==> config.mk <==
export PLATFORM = ihp-sg13g2
export DESIGN_NAME = d_stage_flat
export DESIGN_NICKNAME = d
export VERILOG_FILES = /design/src/rtl/core_types_pkg.sv /design/src/rtl/d_stage_if.sv /design/src/rtl/d_stage_imm_gen.sv /design/src/rtl/d_stage.sv /design/src/flat_wrapper.sv
export SDC_FILE = /design/constraint.sdc
export NUM_CORES = 1
export LEC_CHECK = 0
export BUFFER_PORTS_ARGS = -buffer_cell sg13g2_buf_4
export CORE_MARGIN = 35
export CORE_UTILIZATION = 50
export CTS_CLUSTER_SIZE = 7
export DETAILED_ROUTE_END_ITERATION = 10
export PLACE_DENSITY = 0.83
export REMOVE_ABC_BUFFERS = 1
export SETUP_SLACK_MARGIN = 0.1
export SLEW_MARGIN = 20
export SYNTH_ARGS = -nofsm -noshare
export SYNTH_HDL_FRONTEND = slang
export SYNTH_SLANG_ARGS = --single-unit
==> constraint.sdc <==
create_clock -name clk -period 2.6 [get_ports clk]
set_clock_uncertainty 0.05 [all_clocks]
set_input_delay 0.26 -clock clk [delete_from_list [all_inputs] [get_ports clk]]
set_output_delay 0.26 -clock clk [all_outputs]
set_load 0.03 [all_outputs]
==> src/rtl/core_types_pkg.sv <==
// Shared RV32I core types: opcodes, ALU ops, immediate formats and decode control.
package core_types_pkg;

  localparam int N_BITS = 32;
  localparam logic [31:0] NOP_INSTR = 32'h0000_0013;

  typedef enum logic [6:0] {
    OPC_LUI    = 7'b0110111,
    OPC_AUIPC  = 7'b0010111,
    OPC_JAL    = 7'b1101111,
    OPC_JALR   = 7'b1100111,
    OPC_BRANCH = 7'b1100011,
    OPC_LOAD   = 7'b0000011,
    OPC_STORE  = 7'b0100011,
    OPC_OP_IMM = 7'b0010011,
    OPC_OP     = 7'b0110011
  } opcode_e;

  typedef enum logic [3:0] {
    ALU_ADD, ALU_SUB, ALU_SLL, ALU_SLT, ALU_SLTU, ALU_XOR,
    ALU_SRL, ALU_SRA, ALU_OR, ALU_AND, ALU_PASS_B
  } alu_op_e;

  typedef enum logic [2:0] {IMM_I, IMM_S, IMM_B, IMM_U, IMM_J} imm_type_e;

  typedef enum logic [1:0] {WB_ALU, WB_MEM, WB_PC4} wb_sel_e;

  typedef struct packed {
    alu_op_e    alu_op;
    logic       op1_sel_pc;
    logic       op2_sel_imm;
    logic       rf_wen;
    logic       mem_ren;
    logic       mem_wen;
    logic [2:0] mem_funct3;
    wb_sel_e    wb_sel;
    logic       uses_rs1;
    logic       uses_rs2;
    logic       is_jal;
    logic       is_jalr;
    logic       is_branch;
  } ctrl_t;

  localparam ctrl_t NOP_CTRL = '0;

  // sub_en selects SUB for funct3 000; sra_en selects SRA for funct3 101
  function automatic alu_op_e alu_from_funct3(input logic [2:0] funct3,
                                              input logic sub_en,
                                              input logic sra_en);
    case (funct3)
      3'b000:  return sub_en ? ALU_SUB : ALU_ADD;
      3'b001:  return ALU_SLL;
      3'b010:  return ALU_SLT;
      3'b011:  return ALU_SLTU;
      3'b100:  return ALU_XOR;
      3'b101:  return sra_en ? ALU_SRA : ALU_SRL;
      3'b110:  return ALU_OR;
      default: return ALU_AND;
    endcase
  endfunction

endpackage

==> src/rtl/d_stage_if.sv <==
// Decode-stage bus: fetch-side inputs, execute-side outputs and the stall/squash/redirect handshake.
// Optional illegal_instr output is present when D_STAGE_ILLEGAL_INSTR_EN is defined.
interface d_stage_if;
  import core_types_pkg::*;

  logic [N_BITS-1:0] pc_in;
  logic [N_BITS-1:0] pc_plus4_in;
  logic [31:0]       instr_in;
  logic              vld_in;
  logic [N_BITS-1:0] pc;
  logic [N_BITS-1:0] pc_plus4;
  logic [31:0]       instr;
  logic [4:0]        rs1_addr;
  logic [4:0]        rs2_addr;
  logic [4:0]        rd_addr;
  logic [N_BITS-1:0] imm;
  ctrl_t             ctrl;
  logic [N_BITS-1:0] jal_tgt;
  logic              jal_vld;
  logic [4:0]        ex_rd_addr;
  logic              ex_is_load;
  logic              ex_vld;
  logic              vld;
  logic              stall_in;
  logic              stall;
  logic              squash_in;
  logic              squash;
`ifdef D_STAGE_ILLEGAL_INSTR_EN
  logic              illegal_instr;
`endif

  modport master (
    output pc_in, pc_plus4_in, instr_in, vld_in, ex_rd_addr, ex_is_load, ex_vld,
           stall_in, squash_in,
    input  pc, pc_plus4, instr, rs1_addr, rs2_addr, rd_addr, imm, ctrl,
           jal_tgt, jal_vld, vld, stall, squash
`ifdef D_STAGE_ILLEGAL_INSTR_EN
    , input illegal_instr
`endif
  );

  modport slave (
    input  pc_in, pc_plus4_in, instr_in, vld_in, ex_rd_addr, ex_is_load, ex_vld,
           stall_in, squash_in,
    output pc, pc_plus4, instr, rs1_addr, rs2_addr, rd_addr, imm, ctrl,
           jal_tgt, jal_vld, vld, stall, squash
`ifdef D_STAGE_ILLEGAL_INSTR_EN
    , output illegal_instr
`endif
  );

endinterface

==> src/rtl/d_stage_imm_gen.sv <==
// RV32I immediate generator: I/S/B/U/J formats, sign-extended from instr[31].
module d_imm_gen
  import core_types_pkg::*;
(
  input  logic [31:7]       instr_hi,
  input  imm_type_e         imm_type,
  output logic [N_BITS-1:0] imm
);

  logic s;
  assign s = instr_hi[31];

  always_comb begin
    case (imm_type)
      IMM_S:   imm = {{(N_BITS-12){s}}, instr_hi[31:25], instr_hi[11:7]};
      IMM_B:   imm = {{(N_BITS-12){s}}, instr_hi[7], instr_hi[30:25], instr_hi[11:8], 1'b0};
      IMM_U:   imm = {instr_hi[31:12], 12'b0};
      IMM_J:   imm = {{(N_BITS-20){s}}, instr_hi[19:12], instr_hi[20], instr_hi[30:21], 1'b0};
      default: imm = {{(N_BITS-12){s}}, instr_hi[31:20]};
    endcase
  end

endmodule

==> src/rtl/d_stage.sv <==
// RV32I decode stage: pipeline register, control decode, load-use stall and in-decode JAL redirect.
// Define D_STAGE_ILLEGAL_INSTR_EN to expose the illegal_instr flag.
module d_stage
  import core_types_pkg::*;
#(
  parameter logic [31:0] RST_INSTR = NOP_INSTR
)(
  input logic     clk,
  input logic     rst,
  d_stage_if.slave bus
);

  logic [N_BITS-1:0] pc_q;
  logic [N_BITS-1:0] pc_plus4_q;
  logic [31:0]       instr_q;
  logic              vld_raw;
  ctrl_t             ctrl_d;
  imm_type_e         imm_type;
  logic              illegal;
  logic              gen_stall;
  logic [N_BITS-1:0] imm_j;
  logic [2:0]        funct3;
  logic [6:0]        funct7;
  opcode_e           opcode;

  // A stalled instruction stays in place until the hazard clears
  always_ff @(posedge clk or posedge rst) begin
    if (rst) begin
      pc_q       <= '0;
      pc_plus4_q <= '0;
      instr_q    <= RST_INSTR;
      vld_raw    <= 1'b0;
    end else if (!bus.stall) begin
      pc_q       <= bus.pc_in;
      pc_plus4_q <= bus.pc_plus4_in;
      instr_q    <= bus.instr_in;
      vld_raw    <= bus.vld_in;
    end
  end

  assign opcode = opcode_e'(instr_q[6:0]);
  assign funct3 = instr_q[14:12];
  assign funct7 = instr_q[31:25];

  always_comb begin
    ctrl_d            = NOP_CTRL;
    ctrl_d.mem_funct3 = funct3;
    imm_type          = IMM_I;
    illegal           = 1'b0;
    case (opcode)
      OPC_LUI: begin
        ctrl_d.rf_wen = 1'b1; ctrl_d.op2_sel_imm = 1'b1; ctrl_d.alu_op = ALU_PASS_B;
        imm_type = IMM_U;
      end
      OPC_AUIPC: begin
        ctrl_d.rf_wen = 1'b1; ctrl_d.op1_sel_pc = 1'b1; ctrl_d.op2_sel_imm = 1'b1;
        imm_type = IMM_U;
      end
      OPC_JAL: begin
        ctrl_d.rf_wen = 1'b1; ctrl_d.op1_sel_pc = 1'b1; ctrl_d.op2_sel_imm = 1'b1;
        ctrl_d.wb_sel = WB_PC4; ctrl_d.is_jal = 1'b1;
        imm_type = IMM_J;
      end
      OPC_JALR: begin
        ctrl_d.rf_wen = 1'b1; ctrl_d.op2_sel_imm = 1'b1; ctrl_d.wb_sel = WB_PC4;
        ctrl_d.uses_rs1 = 1'b1; ctrl_d.is_jalr = 1'b1;
      end
      OPC_BRANCH: begin
        ctrl_d.alu_op = ALU_SUB; ctrl_d.uses_rs1 = 1'b1; ctrl_d.uses_rs2 = 1'b1;
        ctrl_d.is_branch = 1'b1;
        imm_type = IMM_B;
      end
      OPC_LOAD: begin
        ctrl_d.rf_wen = 1'b1; ctrl_d.mem_ren = 1'b1; ctrl_d.op2_sel_imm = 1'b1;
        ctrl_d.wb_sel = WB_MEM; ctrl_d.uses_rs1 = 1'b1;
      end
      OPC_STORE: begin
        ctrl_d.mem_wen = 1'b1; ctrl_d.op2_sel_imm = 1'b1;
        ctrl_d.uses_rs1 = 1'b1; ctrl_d.uses_rs2 = 1'b1;
        imm_type = IMM_S;
      end
      OPC_OP_IMM: begin
        ctrl_d.rf_wen = 1'b1; ctrl_d.op2_sel_imm = 1'b1; ctrl_d.uses_rs1 = 1'b1;
        ctrl_d.alu_op = alu_from_funct3(funct3, 1'b0, funct7[5]);
        illegal = (funct3 == 3'b001 && funct7 != 7'h00) ||
                  (funct3 == 3'b101 && funct7 != 7'h00 && funct7 != 7'h20);
      end
      OPC_OP: begin
        ctrl_d.rf_wen = 1'b1; ctrl_d.uses_rs1 = 1'b1; ctrl_d.uses_rs2 = 1'b1;
        ctrl_d.alu_op = alu_from_funct3(funct3, funct7[5], funct7[5]);
        illegal = funct7 != 7'h00 &&
                  !(funct7 == 7'h20 && (funct3 == 3'b000 || funct3 == 3'b101));
      end
      default: illegal = 1'b1;
    endcase
    if (illegal) ctrl_d = NOP_CTRL;
    if (instr_q[11:7] == 5'd0) ctrl_d.rf_wen = 1'b0;
  end

  d_imm_gen u_imm_gen (
    .instr_hi (instr_q[31:7]),
    .imm_type (imm_type),
    .imm      (bus.imm)
  );

  // Dedicated J-immediate so the redirect target never depends on the decoded format
  d_imm_gen u_jal_imm (
    .instr_hi (instr_q[31:7]),
    .imm_type (IMM_J),
    .imm      (imm_j)
  );

  assign gen_stall = vld_raw && bus.ex_vld && bus.ex_is_load && bus.ex_rd_addr != 5'd0 &&
                     ((ctrl_d.uses_rs1 && bus.ex_rd_addr == instr_q[19:15]) ||
                      (ctrl_d.uses_rs2 && bus.ex_rd_addr == instr_q[24:20]));

  assign bus.pc       = pc_q;
  assign bus.pc_plus4 = pc_plus4_q;
  assign bus.instr    = instr_q;
  assign bus.rs1_addr = instr_q[19:15];
  assign bus.rs2_addr = instr_q[24:20];
  assign bus.rd_addr  = instr_q[11:7];
  assign bus.ctrl     = ctrl_d;
  assign bus.vld      = vld_raw && !gen_stall && !bus.squash_in;
  assign bus.stall    = gen_stall || bus.stall_in;
  assign bus.jal_tgt  = pc_q + imm_j;
  assign bus.jal_vld  = bus.vld && ctrl_d.is_jal && !bus.stall_in;
  assign bus.squash   = bus.squash_in || bus.jal_vld;

`ifdef D_STAGE_ILLEGAL_INSTR_EN
  assign bus.illegal_instr = bus.vld && illegal;
`endif

endmodule

==> src/flat_wrapper.sv <==
// flat-port wrapper written by rule: the top's interface ports become plain ports
module d_stage_flat import core_types_pkg::*;
#(
  parameter logic [31:0] RST_INSTR = NOP_INSTR
)
  (clk, rst, bus_pc_in, bus_pc_plus4_in, bus_instr_in, bus_vld_in, bus_ex_rd_addr, bus_ex_is_load, bus_ex_vld, bus_stall_in, bus_squash_in, bus_pc, bus_pc_plus4, bus_instr, bus_rs1_addr, bus_rs2_addr, bus_rd_addr, bus_imm, bus_ctrl, bus_jal_tgt, bus_jal_vld, bus_vld, bus_stall, bus_squash);
  d_stage_if bus_i ();
  input logic clk;
  input logic rst;
  input wire logic [$bits(bus_i.pc_in)-1:0] bus_pc_in;
  input wire logic [$bits(bus_i.pc_plus4_in)-1:0] bus_pc_plus4_in;
  input wire logic [$bits(bus_i.instr_in)-1:0] bus_instr_in;
  input wire logic [$bits(bus_i.vld_in)-1:0] bus_vld_in;
  input wire logic [$bits(bus_i.ex_rd_addr)-1:0] bus_ex_rd_addr;
  input wire logic [$bits(bus_i.ex_is_load)-1:0] bus_ex_is_load;
  input wire logic [$bits(bus_i.ex_vld)-1:0] bus_ex_vld;
  input wire logic [$bits(bus_i.stall_in)-1:0] bus_stall_in;
  input wire logic [$bits(bus_i.squash_in)-1:0] bus_squash_in;
  output wire logic [$bits(bus_i.pc)-1:0] bus_pc;
  output wire logic [$bits(bus_i.pc_plus4)-1:0] bus_pc_plus4;
  output wire logic [$bits(bus_i.instr)-1:0] bus_instr;
  output wire logic [$bits(bus_i.rs1_addr)-1:0] bus_rs1_addr;
  output wire logic [$bits(bus_i.rs2_addr)-1:0] bus_rs2_addr;
  output wire logic [$bits(bus_i.rd_addr)-1:0] bus_rd_addr;
  output wire logic [$bits(bus_i.imm)-1:0] bus_imm;
  output wire logic [$bits(bus_i.ctrl)-1:0] bus_ctrl;
  output wire logic [$bits(bus_i.jal_tgt)-1:0] bus_jal_tgt;
  output wire logic [$bits(bus_i.jal_vld)-1:0] bus_jal_vld;
  output wire logic [$bits(bus_i.vld)-1:0] bus_vld;
  output wire logic [$bits(bus_i.stall)-1:0] bus_stall;
  output wire logic [$bits(bus_i.squash)-1:0] bus_squash;
  assign bus_i.pc_in = bus_pc_in;
  assign bus_i.pc_plus4_in = bus_pc_plus4_in;
  assign bus_i.instr_in = bus_instr_in;
  assign bus_i.vld_in = bus_vld_in;
  assign bus_i.ex_rd_addr = bus_ex_rd_addr;
  assign bus_i.ex_is_load = bus_ex_is_load;
  assign bus_i.ex_vld = bus_ex_vld;
  assign bus_i.stall_in = bus_stall_in;
  assign bus_i.squash_in = bus_squash_in;
  assign bus_pc = bus_i.pc;
  assign bus_pc_plus4 = bus_i.pc_plus4;
  assign bus_instr = bus_i.instr;
  assign bus_rs1_addr = bus_i.rs1_addr;
  assign bus_rs2_addr = bus_i.rs2_addr;
  assign bus_rd_addr = bus_i.rd_addr;
  assign bus_imm = bus_i.imm;
  assign bus_ctrl = bus_i.ctrl;
  assign bus_jal_tgt = bus_i.jal_tgt;
  assign bus_jal_vld = bus_i.jal_vld;
  assign bus_vld = bus_i.vld;
  assign bus_stall = bus_i.stall;
  assign bus_squash = bus_i.squash;
  d_stage #(.RST_INSTR(RST_INSTR)) u_core (.clk(clk), .rst(rst), .bus(bus_i));
endmodule
==> ihp-sg13g2_excerpts/config.mk <==
# Excerpt of ihp-sg13g2/config.mk
# The design's config.mk overrides what is set with ?=.
export DONT_USE_CELLS += \
sg13g2_lgcp_1 \
sg13g2_sighold \
sg13g2_slgcp_1 \
sg13g2_dfrbp_2
export IO_PLACER_V ?= Metal2
export IO_PLACER_H ?= Metal3
export MIN_ROUTING_LAYER    ?= Metal2
export MAX_ROUTING_LAYER    ?= Metal5
==> ihp-sg13g2_excerpts/tech.lef <==
# Excerpt of ihp-sg13g2/lef/sg13g2_tech.lef
LAYER Metal2
  TYPE ROUTING ;
  DIRECTION VERTICAL ;
  PITCH 0.48 ;
  WIDTH 0.20 ;
END Metal2
LAYER Metal3
  TYPE ROUTING ;
  DIRECTION HORIZONTAL ;
  PITCH 0.42 ;
  WIDTH 0.20 ;
END Metal3
LAYER Metal4
  TYPE ROUTING ;
  DIRECTION VERTICAL ;
  PITCH 0.48 ;
  WIDTH 0.20 ;
END Metal4
LAYER Metal5
  TYPE ROUTING ;
  DIRECTION HORIZONTAL ;
  PITCH 0.42 ;
  WIDTH 0.20 ;
END Metal5
# Excerpt of ihp-sg13g2/lef/sg13g2_stdcell.lef
SITE CoreSite
  CLASS CORE ;
  SIZE 0.48 BY 3.78 ;
END CoreSite
==> ihp-sg13g2_excerpts/setRC.tcl <==
# Excerpt of ihp-sg13g2/setRC.tcl
# Resistance in kohm and capacitance in pF, per um of wire. Final timing uses extracted values instead.
set_layer_rc -layer Metal2 -resistance 2.53519E-03 -capacitance 1.69121E-04
set_layer_rc -layer Metal3 -resistance 1.54329E-03 -capacitance 1.82832E-04
set_layer_rc -layer Metal4 -resistance 6.31424E-04 -capacitance 1.66454E-04
set_layer_rc -layer Metal5 -resistance 6.84051E-04 -capacitance 8.57431E-05
set_wire_rc -signal -resistance 2.07259E-03 -capacitance 1.73072E-04
set_wire_rc -clock -resistance 2.48603E-03 -capacitance 1.44812E-04
==> ihp-sg13g2_excerpts/cells.lib <==
/* An excerpt, not the whole library; the values are those that the flow read. Cells: for some kinds
   of gate, the type with the most total area after synthesis. Some cells of the worst setup path
   after synthesis are included. Delay tables are given for some arcs of that path, cut to the rows
   and columns near its slews and loads. The other tables are samples, cut to their first index
   points. Other cells, attributes and tables are omitted. */
/* ihp-sg13g2/lib/sg13g2_stdcell_typ_1p20V_25C.lib */
library (sg13g2_stdcell_typ_1p20V_25C) {
  delay_model : table_lookup;
  capacitive_load_unit (1,pf);
  leakage_power_unit : "1pW";
  time_unit : "1ns";
  voltage_unit : "1V";
  nom_temperature : 25;
  nom_voltage : 1.2;
  operating_conditions (sg13g2_stdcell_typ_1p20V_25C) {
    process : 1;
    temperature : 25;
    voltage : 1.2;
  }
  lu_table_template (TIMING_DELAY_7x7ds1) {
    variable_1 : input_net_transition;
    variable_2 : total_output_net_capacitance;
  }
  power_lut_template (passive_POWER_7x1ds1) {
    variable_1 : input_transition_time;
  }
  cell (sg13g2_a21o_1) {
    area : 12.7008;
    cell_leakage_power : 158.296;
    pin (X) {
      direction : "output";
      function : "((A1*A2)+B1)";
      max_capacitance : 0.3;
    }
    pin (A1) {
      direction : "input";
      capacitance : 0.00271758;
      rise_capacitance : 0.00270998;
      fall_capacitance : 0.00272519;
    }
    pin (A2) {
      direction : "input";
      capacitance : 0.00280734;
      rise_capacitance : 0.00285139;
      fall_capacitance : 0.00276328;
    }
    pin (B1) {
      direction : "input";
      capacitance : 0.00263163;
      rise_capacitance : 0.00269596;
      fall_capacitance : 0.00256731;
    }
  }
  cell (sg13g2_a21oi_2) {
    area : 14.5152;
    pin (Y) {
      direction : "output";
      function : "!((A1*A2)+B1)";
      max_capacitance : 0.6;
      timing () {
        related_pin : "A2";
        timing_sense : negative_unate;
        timing_type : combinational;
        cell_rise (TIMING_DELAY_7x7ds1) {
          index_1 ("0.0186, 0.0966, 0.174");
          index_2 ("0.001, 0.0468, 0.078");
          values ( \
            "0.0509954, 0.185723, 0.276053", \
            "0.0785486, 0.218856, 0.309313", \
            "0.0945351, 0.246691, 0.338073" \
          );
        }
      }
    }
    pin (A1) {
      direction : "input";
      capacitance : 0.00581304;
      rise_capacitance : 0.00575811;
      fall_capacitance : 0.00586796;
    }
    pin (A2) {
      direction : "input";
      capacitance : 0.00608028;
      rise_capacitance : 0.00617136;
      fall_capacitance : 0.0059892;
    }
    pin (B1) {
      direction : "input";
      capacitance : 0.00564011;
      rise_capacitance : 0.00578165;
      fall_capacitance : 0.00549856;
    }
  }
  cell (sg13g2_dfrbpq_1) {
    area : 48.9888;
    cell_leakage_power : 510.516;
    pin (Q) {
      direction : "output";
      function : "IQ";
      max_capacitance : 0.3;
    }
    pin (CLK) {
      direction : "input";
      capacitance : 0.00276968;
      rise_capacitance : 0.00296935;
      fall_capacitance : 0.00253673;
      internal_power () {
        rise_power (passive_POWER_7x1ds1) {
          index_1 ("0.0186, 0.0966, 0.174");
          values ( \
            "0.0110468, 0.0106605, 0.0106869" \
          );
        }
      }
    }
    pin (D) {
      direction : "input";
      capacitance : 0.00141962;
      rise_capacitance : 0.00140953;
      fall_capacitance : 0.00142972;
    }
    pin (RESET_B) {
      direction : "input";
      capacitance : 0.00508666;
      rise_capacitance : 0.00509659;
      fall_capacitance : 0.00507838;
    }
    ff (IQ,IQN) {
      clear : "RESET_B'";
      clocked_on : "CLK";
      next_state : "D";
    }
  }
  cell (sg13g2_inv_1) {
    area : 5.4432;
    pin (Y) {
      direction : "output";
      function : "!(A)";
      max_capacitance : 0.3;
      timing () {
        related_pin : "A";
        timing_sense : negative_unate;
        timing_type : combinational;
        cell_rise (TIMING_DELAY_7x7ds1) {
          index_1 ("0.0186, 0.0966");
          index_2 ("0.0234, 0.039");
          values ( \
            "0.0848969, 0.128137", \
            "0.127379, 0.172342" \
          );
        }
      }
    }
    pin (A) {
      direction : "input";
      capacitance : 0.00286745;
      rise_capacitance : 0.0029192;
      fall_capacitance : 0.00281571;
    }
  }
  cell (sg13g2_mux2_1) {
    area : 18.144;
    cell_leakage_power : 246.339;
    pin (X) {
      direction : "output";
      function : "(!S*A0)+(S*A1)";
      max_capacitance : 0.3;
    }
    pin (A0) {
      direction : "input";
      capacitance : 0.00278055;
      rise_capacitance : 0.00282301;
      fall_capacitance : 0.00273808;
    }
    pin (A1) {
      direction : "input";
      capacitance : 0.00288461;
      rise_capacitance : 0.0029269;
      fall_capacitance : 0.00284232;
    }
    pin (S) {
      direction : "input";
      capacitance : 0.00505031;
      rise_capacitance : 0.00509659;
      fall_capacitance : 0.00500403;
    }
  }
  cell (sg13g2_nand2_1) {
    area : 7.2576;
    pin (Y) {
      direction : "output";
      function : "!(A*B)";
      max_capacitance : 0.3;
      timing () {
        related_pin : "B";
        timing_sense : negative_unate;
        timing_type : combinational;
        cell_fall (TIMING_DELAY_7x7ds1) {
          index_1 ("0.174, 0.3294, 0.6408");
          index_2 ("0.001, 0.0234");
          values ( \
            "0.0739712, 0.196359", \
            "0.0923331, 0.247586", \
            "0.116725, 0.327295" \
          );
        }
      }
    }
    pin (A) {
      direction : "input";
      capacitance : 0.00288593;
      rise_capacitance : 0.00292764;
      fall_capacitance : 0.00284422;
    }
    pin (B) {
      direction : "input";
      capacitance : 0.00297812;
      rise_capacitance : 0.00309603;
      fall_capacitance : 0.0028602;
    }
  }
  cell (sg13g2_nor4_2) {
    area : 21.7728;
    pin (Y) {
      direction : "output";
      function : "!(A+B+C+D)";
      max_capacitance : 0.6;
      timing () {
        related_pin : "C";
        timing_sense : negative_unate;
        timing_type : combinational;
        cell_rise (TIMING_DELAY_7x7ds1) {
          index_1 ("0.0186, 0.0966");
          index_2 ("0.001, 0.0468");
          values ( \
            "0.0914896, 0.366506", \
            "0.115165, 0.392629" \
          );
        }
      }
    }
    pin (A) {
      direction : "input";
      capacitance : 0.00575888;
      rise_capacitance : 0.00569235;
      fall_capacitance : 0.0058254;
    }
    pin (B) {
      direction : "input";
      capacitance : 0.00571716;
      rise_capacitance : 0.00569981;
      fall_capacitance : 0.0057345;
    }
    pin (C) {
      direction : "input";
      capacitance : 0.00567206;
      rise_capacitance : 0.00570015;
      fall_capacitance : 0.00564397;
    }
    pin (D) {
      direction : "input";
      capacitance : 0.00553397;
      rise_capacitance : 0.00571868;
      fall_capacitance : 0.00534926;
    }
  }
  cell (sg13g2_o21ai_1) {
    area : 9.072;
    cell_leakage_power : 126.64;
    pin (Y) {
      direction : "output";
      function : "!((A1+A2)*B1)";
      max_capacitance : 0.3;
    }
    pin (A1) {
      direction : "input";
      capacitance : 0.00337155;
      rise_capacitance : 0.00346418;
      fall_capacitance : 0.00327892;
    }
    pin (A2) {
      direction : "input";
      capacitance : 0.0033406;
      rise_capacitance : 0.00352754;
      fall_capacitance : 0.00315366;
    }
    pin (B1) {
      direction : "input";
      capacitance : 0.00320963;
      rise_capacitance : 0.00329962;
      fall_capacitance : 0.00311964;
    }
  }
  cell (sg13g2_or2_1) {
    area : 9.072;
    pin (X) {
      direction : "output";
      function : "(A+B)";
      max_capacitance : 0.3;
      timing () {
        related_pin : "B";
        timing_sense : positive_unate;
        timing_type : combinational;
        cell_rise (TIMING_DELAY_7x7ds1) {
          index_1 ("0.0186, 0.0966, 0.174");
          index_2 ("0.001, 0.0234");
          values ( \
            "0.0521907, 0.117816", \
            "0.0863646, 0.152687", \
            "0.107793, 0.174958" \
          );
        }
      }
    }
    pin (A) {
      direction : "input";
      capacitance : 0.00246875;
      rise_capacitance : 0.0024593;
      fall_capacitance : 0.00247819;
    }
    pin (B) {
      direction : "input";
      capacitance : 0.00229712;
      rise_capacitance : 0.00234896;
      fall_capacitance : 0.00224527;
    }
  }
  cell (sg13g2_xnor2_1) {
    area : 14.5152;
    cell_leakage_power : 194.767;
    pin (Y) {
      direction : "output";
      function : "!(A^B)";
      max_capacitance : 0.3;
    }
    pin (A) {
      direction : "input";
      capacitance : 0.00562179;
      rise_capacitance : 0.00565498;
      fall_capacitance : 0.0055886;
    }
    pin (B) {
      direction : "input";
      capacitance : 0.00508831;
      rise_capacitance : 0.00510961;
      fall_capacitance : 0.00506701;
    }
  }
}
# After elaboration in Yosys (flattened, before gate mapping)
# Cells that the tools add are included.
[op_classes] bitwise=0 eq_ne=23 n_shift=0 magnitude_cmp=0 div=0 n_reduce_logical=36 n_mul=0 muxes=21 add_sub_neg=1
[ops] cell="case mux 31 bit (4 select lines)" count=1
[ops] cell="case mux 4 bit (7 select lines)" count=2
[ops] cell="adder 32 bit" count=1
[ops] cell="== test 7 x 6 -> 1 bit (second input constant)" count=4
[ops] cell="== test 7 bit (second input constant)" count=3
[ops] cell="OR reduction 7 bit" count=3
[ops] cell="two-way mux 19 bit" count=1
[ops] cell="case mux 4 bit (4 select lines)" count=1
[ops] cell="logical AND 1 bit" count=15
[ops] cell="== test 7 x 5 -> 1 bit (second input constant)" count=2
[ops] cell="two-way mux 1 bit" count=13
[ops] cell="== test 3 x 2 -> 1 bit (second input constant)" count=4
[ops] cell="== test 3 bit (second input constant)" count=4
[ops] cell="case mux 3 bit (4 select lines)" count=1
[ops] cell="== test 5 bit" count=2
[ops] cell="== test 7 x 2 -> 1 bit (second input constant)" count=1
[ops] cell="inequality test 7 x 6 -> 1 bit (second input constant)" count=1
[ops] cell="nonzero test 7 bit" count=1
[ops] cell="== test 3 x 1 -> 1 bit (second input constant)" count=2
[ops] cell="OR reduction 2 bit" count=3
[ops] cell="OR reduction 6 bit" count=1
[ops] cell="logical NOT 5 bit" count=1
[ops] cell="logical OR 1 bit" count=5
[ops] cell="nonzero test 5 bit" count=1
[ops] cell="other kinds (5)" count=8
[word_totals] rom_bits=0 n_memories=0 input_bits=108 mem_bits_rw=0 latch_bits=0 ff_bits=97

# Depth between registers and ports, before layout
[depth] ltp_word=16 ltp_mapped=13 ltp_nobuf=9

# Cells and area by module
# A second synthesis with hierarchy kept.
[unflattened] cells_unflattened=800 area_unflattened_um2=12464.3
[by_module_without_submodules] module="d_stage" cells_each=606 area_per_inst_um2=10450.7 n_inst=1 seq_area_each_um2=4751.9
[by_module_without_submodules] module="d_imm_gen" cells_each=97 area_per_inst_um2=1006.8 n_inst=2 seq_area_each_um2=0.0

# Worst setup path after synthesis
# OpenSTA, ideal clock, no wires.
[synth_timing] kind="reg2out" from="register u_core.instr_q[6] (netlist: u_core.bus.instr[6])" to="output port bus_stall" setup_slack_ns=0.286 t_required_ns=2.290 path_stages_with_launch=13 arrival_time_ns=2.004 path_cell_list="dfrbpq_1 nand2_1 nor4_2 nor2b_2 or2_1 and2_1 nand4_1 a21oi_2 nor2_2 buf_8 buf_8 buf_8 inv_1"
[synth_between] elab_chain_len=8 elab_cells_between_ends=21 classes_between="eq/ne (9); mux (4); reduce/logical (8)"
[synth_rtl] element="start: declaration" line="d_stage.sv:15" source="logic [31:0] instr_q;"
[synth_rtl] element="start signal: assignment" line="d_stage.sv:36" source="instr_q <= bus.instr_in;"
[synth_rtl] element="== test 7 x 6 -> 1 bit (tied with other cells)" line="d_stage.sv:50" source="case (opcode)"
[synth_rtl] element="OR reduction 7 bit (no line) / OR reduction 6 bit (equally long branches)"
[synth_rtl] element="case mux 1 bit (3 select lines) / two-way mux 1 bit (equally long branches)" line="d_stage.sv:50"
[synth_rtl] element="two-way mux 19 bit *" line="d_stage.sv:96" source="if (illegal) ctrl_d = NOP_CTRL;"
[synth_rtl] element="via bus_ctrl[4]" line="flat_wrapper.sv:26" source="output wire logic [$bits(bus_i.ctrl)-1:0] bus_ctrl;"
[synth_rtl] element="logical AND 1 bit *" line="d_stage.sv:114" source="((ctrl_d.uses_rs1 && bus.ex_rd_addr == instr_q[19:15]) ||"
[synth_rtl] element="logical OR 1 bit *" line="d_stage.sv:114"
[synth_rtl] element="logical AND 1 bit *" line="d_stage.sv:113" source="assign gen_stall = vld_raw && bus.ex_vld && bus.ex_is_load && bus.ex_rd_addr != 5'd0 &&"
[synth_rtl] element="logical OR 1 bit *" line="d_stage.sv:125" source="assign bus.stall = gen_stall || bus.stall_in;"
[synth_rtl] element="end: declaration" line="flat_wrapper.sv:30" source="output wire logic [$bits(bus_i.stall)-1:0] bus_stall;"
# The timed path passes the listed nets; every way through them passes the cells marked *.

# Worst setup path after layout
[layout_timing] from="register u_core.instr_q[25] (netlist: u_core.bus.instr[25])" to="output port bus_jal_tgt[21]"
[layout_between] elab_chain_len=1
[layout_rtl] element="adder 32 bit" line="d_stage.sv:126" source="assign bus.jal_tgt = pc_q + imm_j;"
[layout_rtl] element="end: declaration" line="flat_wrapper.sv:27" source="output wire logic [$bits(bus_i.jal_tgt)-1:0] bus_jal_tgt;"
# No other way between the ends.

# Use of the excerpt's cells after synthesis
[synth_cells_by_type] lib_cell="dfrbpq_1" count=97 total_area_um2=4751.9
[synth_cells_by_type] lib_cell="mux2_1" count=100 total_area_um2=1814.4
[synth_cells_by_type] lib_cell="xnor2_1" count=35 total_area_um2=508.0
[synth_cells_by_type] lib_cell="a21o_1" count=28 total_area_um2=355.6
[synth_cells_by_type] lib_cell="o21ai_1" count=33 total_area_um2=299.4
[synth_cells_by_type] lib_cell="nand2_1" count=35 total_area_um2=254.0
[synth_cells_by_type] lib_cell="or2_1" count=14 total_area_um2=127.0
[synth_cells_by_type] lib_cell="inv_1" count=20 total_area_um2=108.9
[synth_cells_by_type] lib_cell="a21oi_2" count=4 total_area_um2=58.1
[synth_cells_by_type] lib_cell="nor4_2" count=2 total_area_um2=43.5
[synth_cells_by_type] lib_cell="types not in the excerpt (25)" count=255 total_area_um2=2737.5
[synth_cells_by_type] lib_cell="total" count=623 total_area_um2=11058.4

# Worst setup path after synthesis, arc by arc
# OpenSTA, ideal clock, no wires.
[synth_path_start] kind="reg2out" launch_clk_at_ns=0.0000
[synth_path_arcs] lib_cell="dfrbpq_1" arc="CLK -> Q" edge_in_out="rise -> rise" input_slew_ns=0.0000 output_load_pF=0.0475 cell_delay_ns=0.2796
[synth_path_arcs] lib_cell="nand2_1" arc="B -> Y" edge_in_out="rise -> fall" input_slew_ns=0.1998 output_load_pF=0.0056 cell_delay_ns=0.1035
[synth_path_arcs] lib_cell="nor4_2" arc="C -> Y" edge_in_out="fall -> rise" input_slew_ns=0.0724 output_load_pF=0.0413 cell_delay_ns=0.3511
[synth_path_arcs] lib_cell="nor2b_2" arc="B_N -> Y" edge_in_out="rise -> rise" input_slew_ns=0.3999 output_load_pF=0.0324 cell_delay_ns=0.2856
[synth_path_arcs] lib_cell="or2_1" arc="B -> X" edge_in_out="rise -> rise" input_slew_ns=0.1638 output_load_pF=0.0026 cell_delay_ns=0.1097
[synth_path_arcs] lib_cell="and2_1" arc="B -> X" edge_in_out="rise -> rise" input_slew_ns=0.0271 output_load_pF=0.0329 cell_delay_ns=0.1697
[synth_path_arcs] lib_cell="nand4_1" arc="A -> Y" edge_in_out="rise -> fall" input_slew_ns=0.1433 output_load_pF=0.0060 cell_delay_ns=0.1379
[synth_path_arcs] lib_cell="a21oi_2" arc="A2 -> Y" edge_in_out="fall -> rise" input_slew_ns=0.1195 output_load_pF=0.0193 cell_delay_ns=0.1406
[synth_path_arcs] lib_cell="nor2_2" arc="B -> Y" edge_in_out="rise -> fall" input_slew_ns=0.1143 output_load_pF=0.0084 cell_delay_ns=0.0582
[synth_path_arcs] lib_cell="buf_8" arc="A -> X" edge_in_out="fall -> fall" input_slew_ns=0.0384 output_load_pF=0.0332 cell_delay_ns=0.0839
[synth_path_arcs] lib_cell="buf_8" arc="A -> X" edge_in_out="fall -> fall" input_slew_ns=0.0286 output_load_pF=0.0569 cell_delay_ns=0.0875
[synth_path_arcs] lib_cell="buf_8" arc="A -> X" edge_in_out="fall -> fall" input_slew_ns=0.0369 output_load_pF=0.0423 cell_delay_ns=0.0863
[synth_path_arcs] lib_cell="inv_1" arc="A -> Y" edge_in_out="fall -> rise" input_slew_ns=0.0318 output_load_pF=0.0300 cell_delay_ns=0.1105
[synth_path_end] arrival_time_ns=2.0041 t_required_ns=2.2900 setup_slack_ns=0.2859

==> results.toml <==
[outcome]
outcome = "finished with violations"
violations = "max-fanout violations"

[power]
p_sw_mw = 1.48
power.leakage_nw = 487
vdd_drop_max_v = 0.00707
power_density_nw_per_um2 = 328
sw_frac_of_total_pct = 27.8
p_comb_share_pct = 30.9
p_int_mw = 3.85
power_mw = 5.33
seq_power_share_pct = 42.7
pwr-share-clk_pct = 26.5

[floorplan]
initial_core_util_pct = 51.9
core_area_sq_um = 21300
nWellTaps = 0
rows = 38
die_w_um = 219
die_area_sq_um = 47800
die_h_um = 219
ios = 306

[detailed_routing]
remaining_drc_errors = 0
antenna_left = 0
finalWirelength_um = 37800
routedWlPerCell_um = 38.5
dr.pass1.iters = 5
vias = 5944
drt-initial-drc-count = 395
viasPerCell = 6.05

[final_layout]
multi_input_area_sq_um = 5400
regArea_sq_um = 4770
fill_cells = 844
antenna_cells = 0
syn_to_final_growth_pct = 47.0
nets = 1077
drive_gt1_share_pct = 37.2

[job]
maxCapViolations = 0

[cts]
cts.htree.levels = 4
clock_latency_ns = 0.30
cts_hold_buf = 0
cts_buffer_depth = 2
clock_sinks = 97
cts_tree = "built"
cts_buffers = 17
root_buffer = "buf_8"
clk_pin_slew_ns = 0.03

[placement]
gp_congestion = 0.607
io_buffers = 305
pre_cts_ws_ns = 0.150
hpwl_um = 32300

[synth]
synth.avg_cell_area_sq_um = 17.8
netlist_area_sq_um = 11100
yosysMostFrequentCell = "mux2_1"
ys_top_cells_by_count = "mux2_1 (100), dfrbpq_1 (97), buf_1 (40)"
synth_area_leaders = "dfrbpq_1 (43%), mux2_1 (16%), xnor2_1 (4.6%)"
yosys.area.top_type_share_pct = 43.0
synthCells = 623
synth_ff_type = "dfrbpq_1"
yosysSeqAreaShare_pct = 43.0
synth_top_cell_by_area = "dfrbpq_1"
synth-seq-cells = 97
yosys_warnings = 1
synth_cell_types = 35

[sta]
setup_ws_ns = 0.129
final-setup-viol-count = 0
slew_viol_final = 0
relSlewSlack_pct = 86.2
layout_min_cycle_time_ns = 2.47
rsz0062_at_grt = "true"
finalCritPeriodShare_pct = 95.0
clock.fmax_mhz = 405
drv_fanout = 1
worstMarginPinSlew_ns = 0.346
hold_viol = 0

[setup_path]
crit_cells = 15
cp.required_ns = 2.29
crit_path_start = "u_core.bus.instr[25]"
r2r_slack_ns = 0.45
cp.arrival_ns = 2.16
worstPathCellList = "a221oi_1 -> buf_1 -> o21ai_1 -> and4_1 -> a221oi_1 -> buf_2 -> a22oi_1 -> buf_4 -> o21ai_1 -> buf_2 -> buf_1 -> o21ai_1 -> a22oi_1 -> xnor2_1 -> buf_4"
crit_path_max_fanout = 7
crit_path_start_kind = "flip-flop"
crit_buf_inv = 6
end_kind = "output port"
cp-endpoint = "bus_jal_tgt[21]"
slowest_delay_ns = 0.21
reg2regPathDepth = 11
cp_common_cell = "o21ai_1"
slowest_stage = "dfrbpq_2"
reg2reg_from = "u_core.bus.instr[0]"
critical_path_class = "flip-flop to output port"
critical_path.top_delay_family = "compound AO/OA/AOI/OAI gates"
reg2reg_to = "u_core.bus.pc[28]"

[grt]
grt_remaining_overflow = 0
use_metal4_pct = 0.779
grt_pass1_wl_um = 52200
grt_max_degree = 17
use_metal2_pct = 26.1
antenna_found_initial = 0
busiest_layer = "Metal2"
grt_pass1_vias = 6088
gr-usage-metal3_pct = 14.8
grt_util_all_layers_pct = 10.1

[hold_path]
holdCritPathClass = "primary input to flip-flop"
min_from = "bus_pc_plus4_in[25]"
-- cells by family after synthesis --
| group | after synthesis | synth area share (%) |
|---|---|---|
| AO/OA/AOI/OAI | 99 | 9.91 |
| buffers and inverters | 92 | 8.50 |
| AND/OR/NAND/NOR | 175 | 14.3 |
| XOR/XNOR | 60 | 7.88 |
| multiplexers | 100 | 16.4 |
| flip-flops | 97 | 43.0 |
-- power by group through the flow --
stage / clock, mW / sequential, mW / combinational [mW]
finish: 1.41 / 2.28 / 1.65
global route: 1.48 / 2.29 / 1.74
CTS: 1.43 / 2.27 / 1.63
detailed placement: 0 / 2.28 / 1.61
global placement: 0 / 2.27 / 1.58
floorplan: 0 / 2.43 / 0.679
-- timing repair --
action | in CTS | in global routing
setup endpoints to repair | 14 | 18
cloned | 0 | 0
pin swaps | 7 | 18
resized for setup | 2 | 21
setup buffers | 12 | 16
-- how the worst min path moves through the flow --
stage / to / slack, ns / cells after the start
6_report: u_core.bus.pc_plus4[25] / 0.1 / 2
5_1_grt: u_core.bus.pc_plus4[9] / 0.06 / 2
4_1_cts: u_core.bus.pc[7] / 0.07 / 2
3_5_place_dp: u_core.bus.pc_plus4[10] / 0.26 / 1
3_3_place_gp: u_core.bus.pc_plus4[13] / 0.26 / 1
2_1_floorplan: u_core.vld_raw / 0.26 / 1
-- metal layers --
metal | routed length (um) | share of wire (%)
Metal4 | 2200 | 5.8
Metal5 | 0 | 0
Metal2 | 20200 | 53
Metal3 | 15400 | 41
-- placed cells by master (no fill, tap or decap) --
cell      Yosys  routed
a21o_1       28      28
nor3_2        1       2
nor2_1       31      30
nor2_2        2       3
xor2_1       25      25
a21oi_2       4       5
buf_8        12       1
a221oi_1     10      10
nand2_1      35      35
dfrbpq_1     97      85
and2_2        0       1
buf_1        40      80
nand2_2       2       2
a21oi_1      13      12
and4_1        1       1
a22oi_1      11      11
o21ai_1      33      33
and3_1        4       4
mux2_1      100     100
nor2b_2       1       1
or4_1         1       1
nand4_1       6       6
buf_4        14     307
buf_2         6      12
nor3_1       11      10
dfrbpq_2      0      12
nor4_1        7       6
buf_16        0      16
or2_1        14      14
nand3b_1      3       3
nor2b_1       9       9
xnor2_1      35      35
nand2b_1      7       7
or3_1         4       4
nand3_1      12      12
and2_1       22      21
nor4_2        2       3
inv_1        20      35
-- layout make-up --
| type | instances | area share, % |
|---|---|---|
| clock buffers | 17 | 4.61 |
| clock inverters | 15 | 0.502 |
| inverters | 20 | 0.670 |
| multi-input cells | 434 | 33.2 |
| flip-flops and latches | 97 | 29.4 |
| repair buffers | 399 | 31.7 |
-- stage by stage --
stage	area (sq um)	utilization (%)	hold WS, ns	setup TNS [ns]	instances
6_report	16300	76.3	0.0989	0	982
5_1_grt	16300	76.3	0.0616	0	982
4_1_cts	16100	75.4	0.0728	0	966
3_5_place_dp	15100	71.1	0.262	0	922
3_3_place_gp	15100	71.1	0.262	0	922
2_1_floorplan	10200	-	0.260	-51.74	551
-- registers in the layout, indices dropped and copies added, names as in the netlist --
register / flops
u_core.bus.instr: 32
u_core.bus.pc: 32
u_core.vld_raw: 1
u_core.bus.pc_plus4: 32
Note: power is estimated with default switching activity, not from simulation.
